==> config.mk <==
export PLATFORM = ihp-sg13g2
export DESIGN_NAME = stack_ctrl_flat
export DESIGN_NICKNAME = d
export VERILOG_FILES = /design/src/rtl/stack_ctrl_pkg.sv /design/src/rtl/stack_ctrl_if.sv /design/src/rtl/stack_ctrl_depth_cnt.sv /design/src/rtl/stack_ctrl.sv /design/src/flat_wrapper.sv
export SDC_FILE = /design/constraint.sdc
export NUM_CORES = 1
export LEC_CHECK = 0
export BUFFER_PORTS_ARGS = -buffer_cell sg13g2_buf_4
export CELL_PAD_IN_SITES_DETAIL_PLACEMENT = 1
export CELL_PAD_IN_SITES_GLOBAL_PLACEMENT = 1
export CORE_MARGIN = 22
export CORE_UTILIZATION = 39
export CTS_CLUSTER_SIZE = 7
export DETAILED_ROUTE_END_ITERATION = 7
export PLACE_DENSITY_LB_ADDON = 0.25
export REMOVE_ABC_BUFFERS = 1
export SETUP_SLACK_MARGIN = 0.1
export SLEW_MARGIN = 20
export SYNTH_ARGS = -nofsm -noshare
export SYNTH_HDL_FRONTEND = slang
export SYNTH_SLANG_ARGS = --single-unit
==> constraint.sdc <==
create_clock -name clk -period 1.1 [get_ports clk]
set_input_delay 0.11 -clock clk [delete_from_list [all_inputs] [get_ports clk]]
set_output_delay 0.11 -clock clk [all_outputs]
set_load 0.01 [all_outputs]
==> src/rtl/stack_ctrl_pkg.sv <==
`default_nettype none
// ============================================================================
// Package : stack_pkg
// Brief   : Shared op codes, requester IDs and FSM encoding for stack_ctrl.
// Revision: 1.0 - initial release
// ============================================================================
package stack_pkg;

  localparam logic OP_PUSH = 1'b0;
  localparam logic OP_POP  = 1'b1;

  localparam logic GNT_CORE = 1'b0;
  localparam logic GNT_IRQ  = 1'b1;

  localparam logic [2:0] ST_IDLE   = 3'd0;
  localparam logic [2:0] ST_PUSH   = 3'd1;
  localparam logic [2:0] ST_POP    = 3'd2;
  localparam logic [2:0] ST_POP_RD = 3'd3;
  localparam logic [2:0] ST_RESP   = 3'd4;

  typedef enum logic [2:0] {
    S_IDLE   = ST_IDLE,
    S_PUSH   = ST_PUSH,
    S_POP    = ST_POP,
    S_POP_RD = ST_POP_RD,
    S_RESP   = ST_RESP
  } state_t;

endpackage
`default_nettype wire

==> src/rtl/stack_ctrl_if.sv <==
`default_nettype none
// ============================================================================
// Interface: stack_ctrl_if
// Brief    : Requester-side handshake bundle (core + interrupt unit).
// Revision : 1.0 - initial release
// ============================================================================
interface stack_ctrl_if #(
  parameter int WIDTH = 10
);
  logic             core_req;
  logic             core_op;
  logic [WIDTH-1:0] core_wdata;
  logic             core_ack;
  logic             irq_req;
  logic             irq_op;
  logic [WIDTH-1:0] irq_wdata;
  logic             irq_ack;
  logic [WIDTH-1:0] rd_data;
  logic             resp_err;

  modport master (
    output core_req, core_op, core_wdata, irq_req, irq_op, irq_wdata,
    input  core_ack, irq_ack, rd_data, resp_err
  );

  modport slave (
    input  core_req, core_op, core_wdata, irq_req, irq_op, irq_wdata,
    output core_ack, irq_ack, rd_data, resp_err
  );
endinterface
`default_nettype wire

==> src/rtl/stack_ctrl_depth_cnt.sv <==
`default_nettype none
// ============================================================================
// Module  : stack_depth_cnt
// Brief   : Up/down occupancy counter with full/empty flags.
//           STACK_CTRL_WATERMARK_EN adds the hwm high-water-mark output.
// Revision: 1.0 - initial release
// ============================================================================
module stack_depth_cnt #(
  parameter int NWORDS = 16
) (
  input  logic                     clk,
  input  logic                     reset,
  input  logic                     inc,
  input  logic                     dec,
  input  logic                     err_clr,
  output logic [$clog2(NWORDS):0]  depth,
  output logic                     full,
  output logic                     empty
`ifdef STACK_CTRL_WATERMARK_EN
  ,
  output logic [$clog2(NWORDS):0]  hwm
`endif
);
  localparam int             DW     = $clog2(NWORDS) + 1;
  localparam logic [DW-1:0]  C_FULL = DW'(NWORDS);
  localparam logic [DW-1:0]  C_ONE  = DW'(1);

  logic [DW-1:0] r_depth;

  // Refused operations never strobe inc/dec, so no saturation logic is needed.
  always_ff @(posedge clk or negedge reset) begin
    if (!reset) begin
      r_depth <= '0;
    end else if (inc && !dec) begin
      r_depth <= r_depth + C_ONE;
    end else if (dec && !inc) begin
      r_depth <= r_depth - C_ONE;
    end
  end

  assign depth = r_depth;
  assign full  = (r_depth == C_FULL);
  assign empty = (r_depth == '0);

`ifdef STACK_CTRL_WATERMARK_EN
  logic [DW-1:0] r_hwm;

  always_ff @(posedge clk or negedge reset) begin
    if (!reset) begin
      r_hwm <= '0;
    end else if (err_clr) begin
      r_hwm <= r_depth;
    end else if (r_depth > r_hwm) begin
      r_hwm <= r_depth;
    end
  end

  assign hwm = r_hwm;
`else
  logic w_unused_clr;
  assign w_unused_clr = err_clr;
`endif

endmodule
`default_nettype wire

==> src/rtl/stack_ctrl.sv <==
`default_nettype none
// ============================================================================
// Module  : stack_ctrl
// Brief   : Arbitrated push/pop sequencer for the shared hardware stack.
//           STACK_CTRL_WATERMARK_EN adds the hwm high-water-mark output.
// Revision: 1.0 - initial release
// ============================================================================
module stack_ctrl
  import stack_pkg::*;
#(
  parameter int WIDTH  = 10,
  parameter int NWORDS = 16
) (
  input  logic                     clk,
  input  logic                     reset,
  stack_ctrl_if.slave              bus,
  output logic                     we_stack,
  output logic                     s_pushpop,
  output logic [WIDTH-1:0]         stk_data_in,
  input  logic [WIDTH-1:0]         stk_data_out,
  output logic [$clog2(NWORDS):0]  depth,
  output logic                     full,
  output logic                     empty,
  output logic                     ovf_err,
  output logic                     unf_err,
  input  logic                     err_clr
`ifdef STACK_CTRL_WATERMARK_EN
  ,
  output logic [$clog2(NWORDS):0]  hwm
`endif
);

  state_t           r_state;
  state_t           w_next;
  logic             r_owner;
  logic             r_err;
  logic             r_we_stack;
  logic             r_pushpop;
  logic             r_ovf;
  logic             r_unf;
  logic [WIDTH-1:0] r_stk_din;
  logic [WIDTH-1:0] r_rd_data;

  logic             w_sel_irq;
  logic             w_req;
  logic             w_op;
  logic [WIDTH-1:0] w_wdata;
  logic             w_refuse;
  logic             w_grant;
  logic             w_set_ovf;
  logic             w_set_unf;
  logic             w_full;
  logic             w_empty;
  logic             w_inc;
  logic             w_dec;

  // Fixed priority: the interrupt unit always wins a simultaneous request.
  assign w_sel_irq = bus.irq_req;
  assign w_req     = bus.irq_req | bus.core_req;
  assign w_op      = w_sel_irq ? bus.irq_op    : bus.core_op;
  assign w_wdata   = w_sel_irq ? bus.irq_wdata : bus.core_wdata;
  assign w_refuse  = (w_op == OP_PUSH) ? w_full : w_empty;
  assign w_grant   = (r_state == S_IDLE) && w_req;
  assign w_set_ovf = w_grant && w_refuse && (w_op == OP_PUSH);
  assign w_set_unf = w_grant && w_refuse && (w_op == OP_POP);

  always_ff @(posedge clk or negedge reset) begin
    if (!reset) begin
      r_state <= S_IDLE;
    end else begin
      r_state <= w_next;
    end
  end

  always_comb begin
    w_next = r_state;
    case (r_state)
      S_IDLE: begin
        if (w_req) begin
          if (w_refuse)              w_next = S_RESP;
          else if (w_op == OP_PUSH)  w_next = S_PUSH;
          else                       w_next = S_POP;
        end
      end
      S_PUSH:   w_next = S_RESP;
      S_POP:    w_next = S_POP_RD;
      S_POP_RD: w_next = S_RESP;
      S_RESP:   w_next = S_IDLE;
      default:  w_next = S_IDLE;
    endcase
  end

  // Strobes are registered from the next state so they line up with PUSH/POP.
  always_ff @(posedge clk or negedge reset) begin
    if (!reset) begin
      r_owner    <= GNT_CORE;
      r_err      <= 1'b0;
      r_we_stack <= 1'b0;
      r_pushpop  <= OP_PUSH;
      r_stk_din  <= '0;
      r_rd_data  <= '0;
      r_ovf      <= 1'b0;
      r_unf      <= 1'b0;
    end else begin
      r_we_stack <= (w_next == S_PUSH) || (w_next == S_POP);
      if (w_grant) begin
        r_owner <= w_sel_irq ? GNT_IRQ : GNT_CORE;
        r_err   <= w_refuse;
      end
      if (w_next == S_PUSH) begin
        r_pushpop <= OP_PUSH;
        r_stk_din <= w_wdata;
      end else if (w_next == S_POP) begin
        r_pushpop <= OP_POP;
      end
      if (r_state == S_POP_RD) begin
        r_rd_data <= stk_data_out;
      end
      r_ovf <= w_set_ovf | (r_ovf & ~err_clr);
      r_unf <= w_set_unf | (r_unf & ~err_clr);
    end
  end

  assign w_inc = (r_state == S_PUSH);
  assign w_dec = (r_state == S_POP);

  stack_depth_cnt #(
    .NWORDS (NWORDS)
  ) u_depth_cnt (
    .clk     (clk),
    .reset   (reset),
    .inc     (w_inc),
    .dec     (w_dec),
    .err_clr (err_clr),
    .depth   (depth),
    .full    (w_full),
    .empty   (w_empty)
`ifdef STACK_CTRL_WATERMARK_EN
    ,
    .hwm     (hwm)
`endif
  );

  assign bus.core_ack = (r_state == S_RESP) && (r_owner == GNT_CORE);
  assign bus.irq_ack  = (r_state == S_RESP) && (r_owner == GNT_IRQ);
  assign bus.resp_err = (r_state == S_RESP) && r_err;
  assign bus.rd_data  = r_rd_data;
  assign we_stack     = r_we_stack;
  assign s_pushpop    = r_pushpop;
  assign stk_data_in  = r_stk_din;
  assign full         = w_full;
  assign empty        = w_empty;
  assign ovf_err      = r_ovf;
  assign unf_err      = r_unf;

endmodule
`default_nettype wire

==> src/flat_wrapper.sv <==
// flat-port wrapper written by rule: the top's interface ports become plain ports
module stack_ctrl_flat import stack_pkg::*;
#(
  parameter int WIDTH  = 10,
  parameter int NWORDS = 16
)
  (clk, reset, we_stack, s_pushpop, stk_data_in, stk_data_out, depth, full, empty, ovf_err, unf_err, err_clr, bus_core_req, bus_core_op, bus_core_wdata, bus_irq_req, bus_irq_op, bus_irq_wdata, bus_core_ack, bus_irq_ack, bus_rd_data, bus_resp_err);
  stack_ctrl_if #(.WIDTH(WIDTH)) bus_i ();
  input  logic clk;
  input  logic reset;
  output logic we_stack;
  output logic s_pushpop;
  output logic [WIDTH-1:0] stk_data_in;
  input  logic [WIDTH-1:0] stk_data_out;
  output logic [$clog2(NWORDS):0] depth;
  output logic full;
  output logic empty;
  output logic ovf_err;
  output logic unf_err;
  input  logic err_clr;
  input wire logic [$bits(bus_i.core_req)-1:0] bus_core_req;
  input wire logic [$bits(bus_i.core_op)-1:0] bus_core_op;
  input wire logic [$bits(bus_i.core_wdata)-1:0] bus_core_wdata;
  input wire logic [$bits(bus_i.irq_req)-1:0] bus_irq_req;
  input wire logic [$bits(bus_i.irq_op)-1:0] bus_irq_op;
  input wire logic [$bits(bus_i.irq_wdata)-1:0] bus_irq_wdata;
  output wire logic [$bits(bus_i.core_ack)-1:0] bus_core_ack;
  output wire logic [$bits(bus_i.irq_ack)-1:0] bus_irq_ack;
  output wire logic [$bits(bus_i.rd_data)-1:0] bus_rd_data;
  output wire logic [$bits(bus_i.resp_err)-1:0] bus_resp_err;
  assign bus_i.core_req = bus_core_req;
  assign bus_i.core_op = bus_core_op;
  assign bus_i.core_wdata = bus_core_wdata;
  assign bus_i.irq_req = bus_irq_req;
  assign bus_i.irq_op = bus_irq_op;
  assign bus_i.irq_wdata = bus_irq_wdata;
  assign bus_core_ack = bus_i.core_ack;
  assign bus_irq_ack = bus_i.irq_ack;
  assign bus_rd_data = bus_i.rd_data;
  assign bus_resp_err = bus_i.resp_err;
  stack_ctrl #(.WIDTH(WIDTH), .NWORDS(NWORDS)) u_core (.clk(clk), .reset(reset), .bus(bus_i), .we_stack(we_stack), .s_pushpop(s_pushpop), .stk_data_in(stk_data_in), .stk_data_out(stk_data_out), .depth(depth), .full(full), .empty(empty), .ovf_err(ovf_err), .unf_err(unf_err), .err_clr(err_clr));
endmodule
==> ihp-sg13g2_excerpts/config.mk <==
# Some lines of ihp-sg13g2/config.mk
# The design's config.mk overrides what is set with ?=.
export DONT_USE_CELLS += \
sg13g2_lgcp_1 \
sg13g2_sighold \
sg13g2_slgcp_1 \
sg13g2_dfrbp_2
export CORE_MARGIN ?= 17.5
export PLACE_DENSITY ?= 0.65
export MIN_ROUTING_LAYER    ?= Metal2
export MAX_ROUTING_LAYER    ?= Metal5
==> ihp-sg13g2_excerpts/tech.lef <==
# Some lines of ihp-sg13g2/lef/sg13g2_tech.lef
LAYER Metal1
  TYPE ROUTING ;
  DIRECTION HORIZONTAL ;
  PITCH 0.42 ;
  WIDTH 0.16 ;
END Metal1
LAYER Metal2
  TYPE ROUTING ;
  DIRECTION VERTICAL ;
  PITCH 0.48 ;
  WIDTH 0.20 ;
END Metal2
LAYER Metal3
  TYPE ROUTING ;
  DIRECTION HORIZONTAL ;
  PITCH 0.42 ;
  WIDTH 0.20 ;
END Metal3
LAYER Metal4
  TYPE ROUTING ;
  DIRECTION VERTICAL ;
  PITCH 0.48 ;
  WIDTH 0.20 ;
END Metal4
LAYER Metal5
  TYPE ROUTING ;
  DIRECTION HORIZONTAL ;
  PITCH 0.42 ;
  WIDTH 0.20 ;
END Metal5
# Some lines of ihp-sg13g2/lef/sg13g2_stdcell.lef
SITE CoreSite
  CLASS CORE ;
  SIZE 0.48 BY 3.78 ;
END CoreSite
==> ihp-sg13g2_excerpts/setRC.tcl <==
# Some lines of ihp-sg13g2/setRC.tcl
# kohm/um and pF/um, for estimates until the routed wires are extracted.
set_layer_rc -layer Metal2 -resistance 2.53519E-03 -capacitance 1.69121E-04
set_layer_rc -layer Metal3 -resistance 1.54329E-03 -capacitance 1.82832E-04
set_layer_rc -layer Metal4 -resistance 6.31424E-04 -capacitance 1.66454E-04
set_layer_rc -layer Metal5 -resistance 6.84051E-04 -capacitance 8.57431E-05
set_wire_rc -signal -resistance 2.07259E-03 -capacitance 1.73072E-04
set_wire_rc -clock -resistance 2.48603E-03 -capacitance 1.44812E-04
==> ihp-sg13g2_excerpts/cells.lib <==
/* Parts of the Liberty data used for synthesis and timing (excerpt, values as in the source). It
   holds, for a selection of cell families, the type with the most total area after synthesis of the
   first run. Some cells of the worst setup path after layout of the first run are included. Some of
   that path's arcs have their delay table, in full. Everything else is left out. */
/* ihp-sg13g2/lib/sg13g2_stdcell_typ_1p20V_25C.lib */
library (sg13g2_stdcell_typ_1p20V_25C) {
  delay_model : table_lookup;
  capacitive_load_unit (1,pf);
  leakage_power_unit : "1pW";
  time_unit : "1ns";
  voltage_unit : "1V";
  input_threshold_pct_fall : 50;
  input_threshold_pct_rise : 50;
  nom_temperature : 25;
  nom_voltage : 1.2;
  output_threshold_pct_fall : 50;
  output_threshold_pct_rise : 50;
  slew_lower_threshold_pct_fall : 20;
  slew_lower_threshold_pct_rise : 20;
  slew_upper_threshold_pct_fall : 80;
  slew_upper_threshold_pct_rise : 80;
  operating_conditions (sg13g2_stdcell_typ_1p20V_25C) {
    process : 1;
    temperature : 25;
    voltage : 1.2;
  }
  lu_table_template (TIMING_DELAY_7x7ds1) {
    variable_1 : input_net_transition;
    variable_2 : total_output_net_capacitance;
  }
  cell (sg13g2_buf_2) {
    area : 9.072;
    pin (X) {
      direction : "output";
      function : "A";
      timing () {
        related_pin : "A";
        timing_sense : positive_unate;
        timing_type : combinational;
        cell_rise (TIMING_DELAY_7x7ds1) {
          index_1 ("0.0186, 0.0966, 0.174, 0.3294, 0.6408, 1.263, 2.5074");
          index_2 ("0.001, 0.0468, 0.078, 0.1296, 0.216, 0.36, 0.6");
          values ( \
            "0.0560683, 0.126202, 0.169967, 0.241918, 0.362315, 0.562233, 0.895548", \
            "0.0935084, 0.164723, 0.20844, 0.280341, 0.400506, 0.601202, 0.934418", \
            "0.117733, 0.190429, 0.234213, 0.306203, 0.42641, 0.626761, 0.960431", \
            "0.152792, 0.229717, 0.272788, 0.344359, 0.46425, 0.664215, 0.997503", \
            "0.200937, 0.287749, 0.330368, 0.401223, 0.520785, 0.719891, 1.05289", \
            "0.26609, 0.368462, 0.411913, 0.48229, 0.601108, 0.800279, 1.13212", \
            "0.354724, 0.48041, 0.528316, 0.600564, 0.719995, 0.917843, 1.24889" \
          );
        }
      }
    }
    pin (A) {
      direction : "input";
      capacitance : 0.00261926;
    }
  }
  cell (sg13g2_dfrbpq_1) {
    area : 48.9888;
    cell_leakage_power : 510.516;
    pin (Q) {
      direction : "output";
      function : "IQ";
    }
    pin (CLK) {
      direction : "input";
      capacitance : 0.00276968;
    }
    pin (D) {
      direction : "input";
      capacitance : 0.00141962;
    }
    pin (RESET_B) {
      direction : "input";
      capacitance : 0.00508666;
    }
    ff (IQ,IQN) {
      clear : "RESET_B'";
      clocked_on : "CLK";
      next_state : "D";
    }
  }
  cell (sg13g2_dfrbpq_2) {
    area : 50.8032;
    pin (Q) {
      direction : "output";
      function : "IQ";
      timing () {
        related_pin : "CLK";
        timing_sense : non_unate;
        timing_type : rising_edge;
        cell_fall (TIMING_DELAY_7x7ds1) {
          index_1 ("0.0186, 0.0966, 0.174, 0.3294, 0.6408, 1.263, 2.5074");
          index_2 ("0.001, 0.0468, 0.078, 0.1296, 0.216, 0.36, 0.6");
          values ( \
            "0.166796, 0.229169, 0.264228, 0.321604, 0.417295, 0.576601, 0.841756", \
            "0.204373, 0.266674, 0.301771, 0.359087, 0.454836, 0.614001, 0.879566", \
            "0.229688, 0.291984, 0.327085, 0.384473, 0.480137, 0.639458, 0.904642", \
            "0.266348, 0.328652, 0.363775, 0.42114, 0.516847, 0.676008, 0.941281", \
            "0.317347, 0.379652, 0.414753, 0.472102, 0.567793, 0.727, 0.992259", \
            "0.386113, 0.448498, 0.483598, 0.540978, 0.636648, 0.795895, 1.06114", \
            "0.47277, 0.535037, 0.570129, 0.627507, 0.723248, 0.882508, 1.14765" \
          );
        }
      }
    }
    pin (CLK) {
      direction : "input";
      capacitance : 0.00277906;
    }
    pin (D) {
      direction : "input";
      capacitance : 0.00142328;
    }
    pin (RESET_B) {
      direction : "input";
      capacitance : 0.00513072;
    }
    ff (IQ,IQN) {
      clear : "RESET_B'";
      clocked_on : "CLK";
      next_state : "D";
    }
  }
  cell (sg13g2_mux2_1) {
    area : 18.144;
    cell_leakage_power : 246.339;
    pin (X) {
      direction : "output";
      function : "(!S*A0)+(S*A1)";
    }
    pin (A0) {
      direction : "input";
      capacitance : 0.00278055;
    }
    pin (A1) {
      direction : "input";
      capacitance : 0.00288461;
    }
    pin (S) {
      direction : "input";
      capacitance : 0.00505031;
    }
  }
  cell (sg13g2_nand2_1) {
    area : 7.2576;
    cell_leakage_power : 81.2456;
    pin (Y) {
      direction : "output";
      function : "!(A*B)";
    }
    pin (A) {
      direction : "input";
      capacitance : 0.00288593;
    }
    pin (B) {
      direction : "input";
      capacitance : 0.00297812;
    }
  }
  cell (sg13g2_o21ai_1) {
    area : 9.072;
    cell_leakage_power : 126.64;
    pin (Y) {
      direction : "output";
      function : "!((A1+A2)*B1)";
      timing () {
        related_pin : "A2";
        timing_sense : negative_unate;
        timing_type : combinational;
        cell_rise (TIMING_DELAY_7x7ds1) {
          index_1 ("0.0186, 0.0966, 0.174, 0.3294, 0.6408, 1.263, 2.5074");
          index_2 ("0.001, 0.0234, 0.039, 0.0648, 0.108, 0.18, 0.3");
          values ( \
            "0.0584838, 0.216364, 0.323736, 0.501108, 0.797254, 1.29094, 2.11355", \
            "0.0878974, 0.251992, 0.359716, 0.537206, 0.834034, 1.32767, 2.1505", \
            "0.108542, 0.286795, 0.394957, 0.572486, 0.869307, 1.3633, 2.186", \
            "0.138326, 0.351492, 0.466028, 0.646014, 0.942668, 1.43697, 2.25916", \
            "0.182284, 0.454787, 0.590403, 0.787454, 1.09313, 1.58775, 2.4096", \
            "0.246029, 0.602823, 0.773941, 1.01491, 1.36082, 1.8818, 2.7062", \
            "0.341258, 0.812032, 1.03885, 1.34698, 1.78162, 2.39048, 3.28783" \
          );
        }
      }
    }
    pin (A1) {
      direction : "input";
      capacitance : 0.00337155;
    }
    pin (A2) {
      direction : "input";
      capacitance : 0.0033406;
    }
    pin (B1) {
      direction : "input";
      capacitance : 0.00320963;
    }
  }
}
## Word-level counts from Yosys, hierarchy flattened

Index checks and enable logic that the tools add are counted.
Widths: inputs -> output; s select.

| cells by class | value |
|---|---|
| add/subtract/negate cells | 2 |
| equality and inequality tests | 7 |
| mux-type cells | 12 |
| bitwise operators | 8 |
| reductions and logical operators | 17 |

Operators by type and width:

| operator | count |
|---|---|
| $mux 10 | 1 |
| $mux 5 | 2 |
| $eq 3x2->1 const B | 3 |
| $logic_and 1x1->1 | 9 |
| $pmux 3 s3 | 1 |
| $eq 3x1->1 const B | 2 |
| $mux 3 | 2 |
| $add 5x1->5 const B | 1 |
| $eq 5x5->1 const B | 1 |
| $logic_not 5->1 | 1 |
| $mux 1 | 5 |
| $sub 5x1->5 const B | 1 |
| $reduce_bool 2->1 | 2 |
| $eq 3x3->1 const B | 1 |
| $logic_not 3->1 | 1 |
| $not 1->1 | 3 |
| $or 1x1->1 | 3 |
| $and 1x1->1 | 2 |
| $logic_not 1->1 | 2 |
| $mux 2 | 1 |
| $reduce_or 2->1 | 1 |
| $logic_or 1x1->1 | 1 |

| word-level totals | value |
|---|---|
| flip-flop bits (word level) | 34 |
| input port bits | 37 |
| logic and storage cells | 56 |

## Depth between registers and ports, before layout

Gate-level depths: netlist of the first run.

| logic depth | value |
|---|---|
| depth in word-level cells | 8 |
| depth in mapped cells | 5 |
| mapped depth without buffers | 4 |

## Modules after synthesis

Synthesis of the first run repeated with hierarchy kept, for this count alone.

| second synthesis, totals | value |
|---|---|
| cell total of the unflattened synthesis | 126 |
| area, all modules | 2,868.5 um^2 |

Modules (own cells, without submodules):

| module | instances | cells an instance | area each (um^2) |
|---|---|---|---|
| stack_ctrl | 1 | 101 | 2,382.3 |
| stack_depth_cnt | 1 | 25 | 486.2 |

## Least setup slack after synthesis of the first run

Ideal clock, no wire load.

| timing path | value |
|---|---|
| path type | reg-to-reg |
| start | register u_core.u_depth_cnt.r_depth[0] (netlist: u_core.u_depth_cnt.depth[0]) |
| end | register u_core.r_stk_din[0] (netlist: u_core.stk_data_in[0]) |
| library setup time | 0.122 ns |
| arrival time | 0.868 ns |
| data required time | 0.978 ns |
| path slack | 0.110 ns |
| stages on the path, launching flop included | 6 |
| buffers on the path | 1 |
| cell sequence | dfrbpq_1 > nor4_2 > nand2_1 > nand2_2 > buf_8 > mux2_1 |

| between the ends | value |
|---|---|
| word-level cells in the longest chain between the ends | 6 |
| elaborated cells on any way between the ends | 7 |
| classes of those cells | eq/ne: 2; mux: 4; reduce/logical: 1 |

RTL lines:

| what | RTL line | text |
|---|---|---|
| start: declaration | stack_ctrl_depth_cnt.sv:28 | `logic [DW-1:0] r_depth;` |
| start signal: assignment | stack_ctrl_depth_cnt.sv:35 | `r_depth <= r_depth + C_ONE;` |
| start signal: assignment | stack_ctrl_depth_cnt.sv:37 | `r_depth <= r_depth - C_ONE;` |
| $eq 5x5->1 or $logic_not 5->1 (tied branches) | stack_ctrl_depth_cnt.sv:42, stack_ctrl_depth_cnt.sv:43 |  |
| $mux 1 (*) | stack_ctrl.sv:62 | `assign w_refuse = (w_op == OP_PUSH) ? w_full : w_empty;` |
| $mux 3 (*) | stack_ctrl.sv:80 | `if (w_refuse) w_next = S_RESP;` |
| $mux 3 (*) | stack_ctrl.sv:79 | `if (w_req) begin` |
| $pmux 3 s3 (*) | stack_ctrl.sv:77 | `case (r_state)` |
| $eq 3x1->1 (*) | stack_ctrl.sv:110 | `if (w_next == S_PUSH) begin` |
| end signal: assignment | stack_ctrl.sv:112 | `r_stk_din <= w_wdata;` |
| end: declaration | stack_ctrl.sv:41 | `logic [WIDTH-1:0] r_stk_din;` |

Every way passes the cells marked *; elsewhere a longest branch is shown, timed or not.
A chain may end at the register's enable or synchronous reset.

## Worst setup path after layout of the first run

| timing path | value |
|---|---|
| start | register u_core.u_depth_cnt.r_depth[0] (netlist: u_core.u_depth_cnt.depth[0]) |
| end | register u_core.r_unf (netlist: u_core.unf_err) |

| between the ends | value |
|---|---|
| word-level cells in the longest chain between the ends | 5 |
| elaborated cells on any way between the ends | 6 |
| classes of those cells | eq/ne: 1; mux: 1; bitwise: 1; reduce/logical: 3 |

RTL lines:

| what | RTL line | text |
|---|---|---|
| $eq 5x5->1 or $logic_not 5->1 (tied branches) | stack_ctrl_depth_cnt.sv:42, stack_ctrl_depth_cnt.sv:43 |  |
| $mux 1 (*) | stack_ctrl.sv:62 |  |
| $logic_and 1x1->1 (*) (2 in series) | stack_ctrl.sv:65 | `assign w_set_unf = w_grant && w_refuse && (w_op == OP_POP);` |
| $or 1x1->1 (*) | stack_ctrl.sv:120 | `r_unf <= w_set_unf \| (r_unf & ~err_clr);` |
| end signal: assignment | stack_ctrl.sv:120 |  |
| end: declaration | stack_ctrl.sv:40 | `logic r_unf;` |

Marked as above.

## Cells and area after synthesis of the first run, for the excerpt's cell types

Instances and area:

| cell type | count | area (um^2) |
|---|---|---|
| dfrbpq_1 | 34 | 1,665.6 |
| mux2_1 | 32 | 580.6 |
| nand2_1 | 8 | 58.1 |
| o21ai_1 | 5 | 45.4 |
| types not in the excerpt (20) | 49 | 518.9 |
| all cells | 128 | 2,868.5 |

## Cell delays on the worst setup path of the routed design of the first run

Extracted parasitics: loads include the wires, and delays are computed at the effective capacitance, not at the whole load.

| start of the path | value |
|---|---|
| path type | reg-to-reg |
| clock arrival at the launching flip-flop | 0.2192 ns |

Arc by arc:

| cell type | timing arc | edge in and out | wire delay to the input (ns) | input transition (ns) | load capacitance (pF) | cell delay (ns) |
|---|---|---|---|---|---|---|
| dfrbpq_2 | CLK to Q | rise to fall | 0.0000 | 0.0401 | 0.0174 | 0.1994 |
| nor4_2 | B to Y | fall to rise | 0.0002 | 0.0394 | 0.0092 | 0.1624 |
| buf_2 | A to X | rise to rise | 0.0001 | 0.1381 | 0.0071 | 0.1161 |
| nand2b_1 | B to Y | rise to fall | 0.0000 | 0.0314 | 0.0101 | 0.0807 |
| buf_1 | A to X | fall to fall | 0.0001 | 0.0714 | 0.0047 | 0.0842 |
| buf_1 | A to X | fall to fall | 0.0000 | 0.0259 | 0.0042 | 0.0637 |
| buf_1 | A to X | fall to fall | 0.0000 | 0.0231 | 0.0040 | 0.0620 |
| buf_1 | A to X | fall to fall | 0.0000 | 0.0225 | 0.0044 | 0.0627 |
| o21ai_1 | A2 to Y | fall to rise | 0.0000 | 0.0236 | 0.0019 | 0.0669 |

| end of the path | value |
|---|---|
| arrival time | 1.1178 ns |
| data required time | 1.1911 ns |
| path slack | 0.0734 ns |

==> results of run 1 <==
[cell usage in the layout (no fill, tap or decap), types with 3 or more instances in the layout]
| cell | n |
|---|---|
| o21ai_1 | 5 |
| xor2_1 | 3 |
| buf_8 | 4 |
| and2_1 | 3 |
| inv_1 | 8 |
| nor2_1 | 5 |
| nand3_1 | 4 |
| buf_4 | 79 |
| xnor2_1 | 3 |
| nor3_2 | 4 |
| buf_1 | 25 |
| dfrbpq_2 | 5 |
| nand2b_1 | 4 |
| nand2_1 | 7 |
| dfrbpq_1 | 29 |
| mux2_1 | 32 |
| buf_2 | 4 |
[state kept, by name, indices dropped and copies added, names as in the netlist]
name                      cells
u_core.bus.rd_data           10
u_core.r_owner                1
u_core.u_depth_cnt.depth      5
u_core.r_err                  1
u_core.r_state                3
u_core.we_stack               1
u_core.unf_err                1
u_core.stk_data_in           10
u_core.s_pushpop              1
u_core.ovf_err                1
[where the power goes]
group | internal, W | switching, W
clock | 0.000316 | 0.000293
combinational | 0.00121 | 0.000771
sequential | 0.00249 | 0.000274
[layer usage]
| metal | track usage [%] | vias to the layer above |
|---|---|---|
| Metal5 | 0 | - |
| Metal3 | 8.21 | 21 |
| Metal2 | 16.2 | 591 |
| Metal4 | 0 | 0 |
| Metal1 | - | 700 |
[worst max-delay path: cells and delay by family (launching register included)]
| kind | cells | cell delay, ps |
|---|---|---|
| AOI/OAI and AO/OA | 1 | 70 |
| and+or+nand+nor | 2 | 240 |
| buffers and inverters | 5 | 380 |
| DFF | 1 | 200 |
[area by class of cell]
cell class,count,area share (%)
inverter,4,0.580
multi-input combinational,87,27.1
clock inverter,6,0.746
sequential,34,38.3
timing repair buffer,103,30.3
clock buffer,9,2.98
[through the flow]
step / area (µm²) / worst slack [ps] / power, W / util, %
2_1_floorplan: 2830 / 70.8 / 0.00352 / -
3_3_place_gp: 4000 / 80.8 / 0.00451 / 56.2
3_5_place_dp: 4000 / 31.9 / 0.00457 / 56.2
4_1_cts: 4240 / 69.0 / 0.00526 / 59.7
5_1_grt: 4380 / -5.71 / 0.00563 / 61.6
6_report: 4380 / 73.4 / 0.00535 / 61.6
[worst max path at each step]
stage	startpoint	to	slack, ps
floorplan	u_core.r_state[2]	u_core.bus.rd_data[0]	70
global placement	bus_irq_req	u_core.stk_data_in[7]	80
detailed placement	bus_irq_req	u_core.stk_data_in[0]	30
CTS	u_core.r_state[2]	bus_irq_ack	70
global route	u_core.u_depth_cnt.depth[0]	empty	-6
finish	u_core.u_depth_cnt.depth[0]	u_core.unf_err	70
[kinds of logic after synthesis]
kind of cell / Yosys count / synth area share, %
xor+xnor: 6 / 3.04
flops: 34 / 58.1
compound gates: 11 / 3.98
mux: 33 / 20.9
simple gates: 37 / 11.9
buf+inv: 7 / 2.09
[what timing repair did]
action | in CTS | in global routing
hold buffers | 0 | 0
setup endpoints to repair | 16 | 33
gates resized for setup | 8 | 17
setup buffers | 7 | 8
hold endpoints to repair | 0 | 0
pin swaps | 1 | 4
==> impl_results.md, run 1 <==
- Number of vias per cell: 5.40
- Synthesis-stage register bit count: 34
- DR WL/cell: 29.6 µm
- Critical R2R Launch: u_core.u_depth_cnt.depth[0]
- Class of the worst hold path: primary input to flip-flop
- WL Metal2: 4.39 mm
- CP Cell Sequence: nor4_2, buf_2, nand2b_1, buf_1, buf_1, buf_1, buf_1, o21ai_1
- Fillers: 438
- Synth warnings: 1
- Register area share after synthesis: 58.1%
- Routed wl Metal4: 78 µm
- Mapped Avg Cell Area: 22.4 µm²
- CTS tree: built
- Vias in the first global route: 1423
- Initial drt markers: 59
- Dominant cells by area after synthesis: dfrbpq_1 58%, mux2_1 20%, nand2_1 2.0%
- Grt total ovfl: 0
- Metal3 Wirelength: 2.74 mm
- Yosys top cell by area: dfrbpq_1
- Share of cells above drive strength 1: 43.6%
- Post-synth top cells: 34 x dfrbpq_1, 32 x mux2_1, 8 x nand2_1
- Worst hold start: stk_data_out[0]
- Crit Path Class: flip-flop to flip-flop
- Clock root buffer: buf_4
- Initial Util: 40.4%
- Hold depth: 2
- Setup repair after global routing missed its margin: true
- DRT antenna net count: 0
- Cell area after synthesis: 0.00287 mm²
- H-tree Lvls: 3
- Die area: 0.0168 mm²
- Detailed Place HPWL: 5.75 mm
- Max-fanout violation count: 0
- Max incr delay on CP: 200 ps
- Pin count of the biggest net entering global routing: 9
- Area of the multi-input gates: 0.00119 mm²
- Most common cell in the synthesized netlist: dfrbpq_1
- Total track usage: 5.85%
- IO Count: 71
- Slowest stage cell, crit path: dfrbpq_2
- Total CTS buffers: 9
- Critical Path AT: 1120 ps
- Placed cell count: 213
- Cells after synthesis: 128
- P&R area growth vs syn: 52.6%
- Pins Over Slew Limit: 0
- Final Non-Filler Cells: 243
- Min-Delay Endpoint: u_core.bus.rd_data[0]
- Data required time of the critical path: 1190 ps
- First-pass GRT wire length: 10.5 mm
- Highest clock rate: 974 MHz
- Worst VDD drop: 10300 µV
- Core area: 0.00711 mm²
- Synth top area share: 58.1%
- Die H: 130 µm
- # rows: 22
- Endpoint type of the worst setup path: flip-flop
- Cell mode on critical path: buf_1
- Uppermost routed layer: Metal4
- Setup violations, final: 0
- Slew @ Worst Pin: 238 ps
- Max Cap Violations: 0
- Clock Latency Late Sink: 220 ps
- # Taps: 0
- Initial antenna violation count: 0
- Worst r2r dst: u_core.unf_err
- Clk_skew: 7.30 ps
- Port Buffers: 70
- DRT Wirelength: 7.20 mm
- Leakage: 185 nW
- Status: finished, final reports clean
- Cell count of the worst reg-to-reg path: 8
- Tcrit/Tclk final: 93.3%
- Min Tclk post-route: 1030 ps
- Worst setup SP type: flip-flop
- Sequential Area: 0.00167 mm²
- Dominant synthesized flop cell: dfrbpq_1
- Crit-path max FO: 3
- Sink Count: 34
- Post-layout nets: 276
- Final Hold Fails: 0
- Reg2Reg Setup Slack: 70 ps
- Hold Slack: 79.5 ps
- Placer Congestion: 0.576
- Worst slew margin: 90.5%
- Distinct cells, synth: 24
- Die width: 130 µm
- Drt first pass iters: 4
- Antenna cells: 0
- CTS clock-pin slew for the worst setup and hold paths: 40 ps
- Power Density: 1220 mW/mm²
- Clk buf depth: 2
- Fin Setup TNS: 0 ps
- DRC: 0
- Via count: 1312
No activity file was read; power rests on OpenSTA's default activity.
==> run 2: changes to the inputs <==
Settings changed: CAP_MARGIN set to 30, SETUP_SLACK_MARGIN 0.1 to 0.4, TNS_END_PERCENT set to 100.
==> impl_results.md, run 2 (synthesis gave the netlist of run 1 again) <==
- Commonest non-fill, non-tap cell in the layout: buf_4
- CP Cell Sequence: nor4_2, buf_2, buf_1, buf_1, buf_2, nand3_1, o21ai_1, xor2_1
- Crit-path max FO: 2
- Worst VDD drop: 10300 µV
- Failing checks: negative setup slack
- H-tree Lvls: 3
- Total design power: 0.00596 W
- Highest clock rate: 901 MHz
- First-pass GRT wire length: 11.5 mm
- Post-CTS Hold Buffers: 0
- Final Hold Fails: 0
- Die area: 0.0168 mm²
- Worst slew margin: 90.8%
- Slowest stage cell, crit path: dfrbpq_2
- Grt total ovfl: 0
- Status: finished, violations left
- Number of vias per cell: 5.48
- Final Non-Filler Cells: 261
- DRT antenna net count: 0
- Tcrit/Tclk final: 101%
- Critical Path AT: 1220 ps
- # Taps: 0
- Max-fanout violation count: 0
- Total CTS buffers: 9
- CTS tree: built
- Max Cap Violations: 0
- Metal3 Wirelength: 3.12 mm
- Hold Slack: 72.8 ps
- Port Buffers: 70
- Clk buf depth: 2
- Total track usage: 6.40%
- Leakage: 167 nW
- P&R area growth vs syn: 65.8%
- Core occupancy in the finished layout: 66.9%
- DR WL/cell: 31.5 µm
- Fin Setup TNS: -10.1 ps
- Via count: 1429
- Die width: 130 µm
- Worst setup SP type: flip-flop
- Pins Over Slew Limit: 0
- Most frequent cells in the layout: 73 x buf_4, 32 x mux2_1, 26 x dfrbpq_1
- Pin count of the biggest net entering global routing: 9
- Share of cells above drive strength 1: 52.1%
- Endpoint type of the worst setup path: flip-flop
- # rows: 22
- WL Metal2: 4.99 mm
- Routed wl Metal4: 118 µm
- Initial drt markers: 93
- Die H: 130 µm
- Min Tclk post-route: 1110 ps
- CTS clock-pin slew for the worst setup and hold paths: 50 ps
- Drt first pass iters: 4
- Placed cell count: 213
- Crit Path Class: flip-flop to flip-flop
- DRT Wirelength: 8.22 mm
- Antenna cells: 0
- Clk_skew: 10.5 ps
- Vias in the first global route: 1510
- Setup repair after global routing missed its margin: true
- Placer Congestion: 0.576
- IO Count: 71
- Core area: 0.00711 mm²
- Setup violations, final: 1
- DRC: 0
- Initial Util: 40.4%
- Post-layout nets: 294
- Class of the worst hold path: primary input to flip-flop
- Data required time of the critical path: 1210 ps
- Clock Latency Late Sink: 230 ps
- Slew @ Worst Pin: 232 ps
- Clock root buffer: buf_4
- Initial antenna violation count: 0
- Setup slack after layout: -10.1 ps
- Sink Count: 34
- Max incr delay on CP: 190 ps
- Detailed Place HPWL: 5.75 mm
- Power Density: 1250 mW/mm²
-- run 2: cell count changes in the layout (fill, tap and decap cells not counted) --
cell	delta
buf_8	+14
inv_1	-1
buf_2	+10
a21oi_2	+2
nand2_1	-4
dfrbpq_2	+3
dfrbpq_1	-3
buf_4	-6
nor2_2	+2
nor2_1	-2
nand2_2	+4
inv_4	+1
a21oi_1	-2
-- run 2: worst paths after layout --
kind	end	cells after the start	from	slack, ps
worst max-delay path	u_core.u_depth_cnt.depth[4]	8	u_core.u_depth_cnt.depth[1]	-10
worst min-delay path	u_core.bus.rd_data[0]	2	stk_data_out[0]	70
worst max register to register	u_core.u_depth_cnt.depth[4]	8	u_core.u_depth_cnt.depth[1]	-10
worst min register to register	u_core.unf_err	2	u_core.unf_err	300
max in group asynchronous	u_core.stk_data_in[6]	2	reset	710
min in group asynchronous	u_core.u_depth_cnt.depth[0]	1	reset	90
-- run 2: worst max-delay path, delay by kind of cell, from the launching register on --
| kind | cells | cell delay [ps] |
|---|---|---|
| buf+inv | 4 | 360 |
| simple gates | 2 | 250 |
| flops | 1 | 190 |
| xor+xnor | 1 | 130 |
| compound gates | 1 | 60 |
-- run 2: metal layers --
layer	share of wire, %	global-route usage (%)	vias up
Metal4	1.4	0	0
Metal2	61	18.0	663
Metal3	38	8.74	28
Metal5	0	0	-
Metal1	-	-	738
-- run 2: final cells by class --
class                   count  area, µm²
flip-flops and latches     34       1680
clock buffers               9        131
fillers                   422       2350
inverters                   4       30.8
clock inverters             6       32.7
repair buffers            121       1660
multi-input cells          87       1220
-- run 2: what timing repair did --
item / in CTS / in global routing
gates resized for setup: 40 / 28
setup buffers: 21 / 12
pin swaps: 12 / 15
endpoints found under the setup margin: 44 / 44
-- run 2: report_power, final --
part           switching (W)  internal [W]
clock network       0.000313      0.000316
logic               0.000959       0.00159
registers           0.000275       0.00250
-- run 2: stage by stage --
stage,instance area [µm²],setup slack [ps]
after floorplan,2830,70.8
after global placement,4000,80.8
after detailed placement,4000,31.9
after CTS,4500,87.4
after global routing,4760,-87.8
final,4760,-10.1
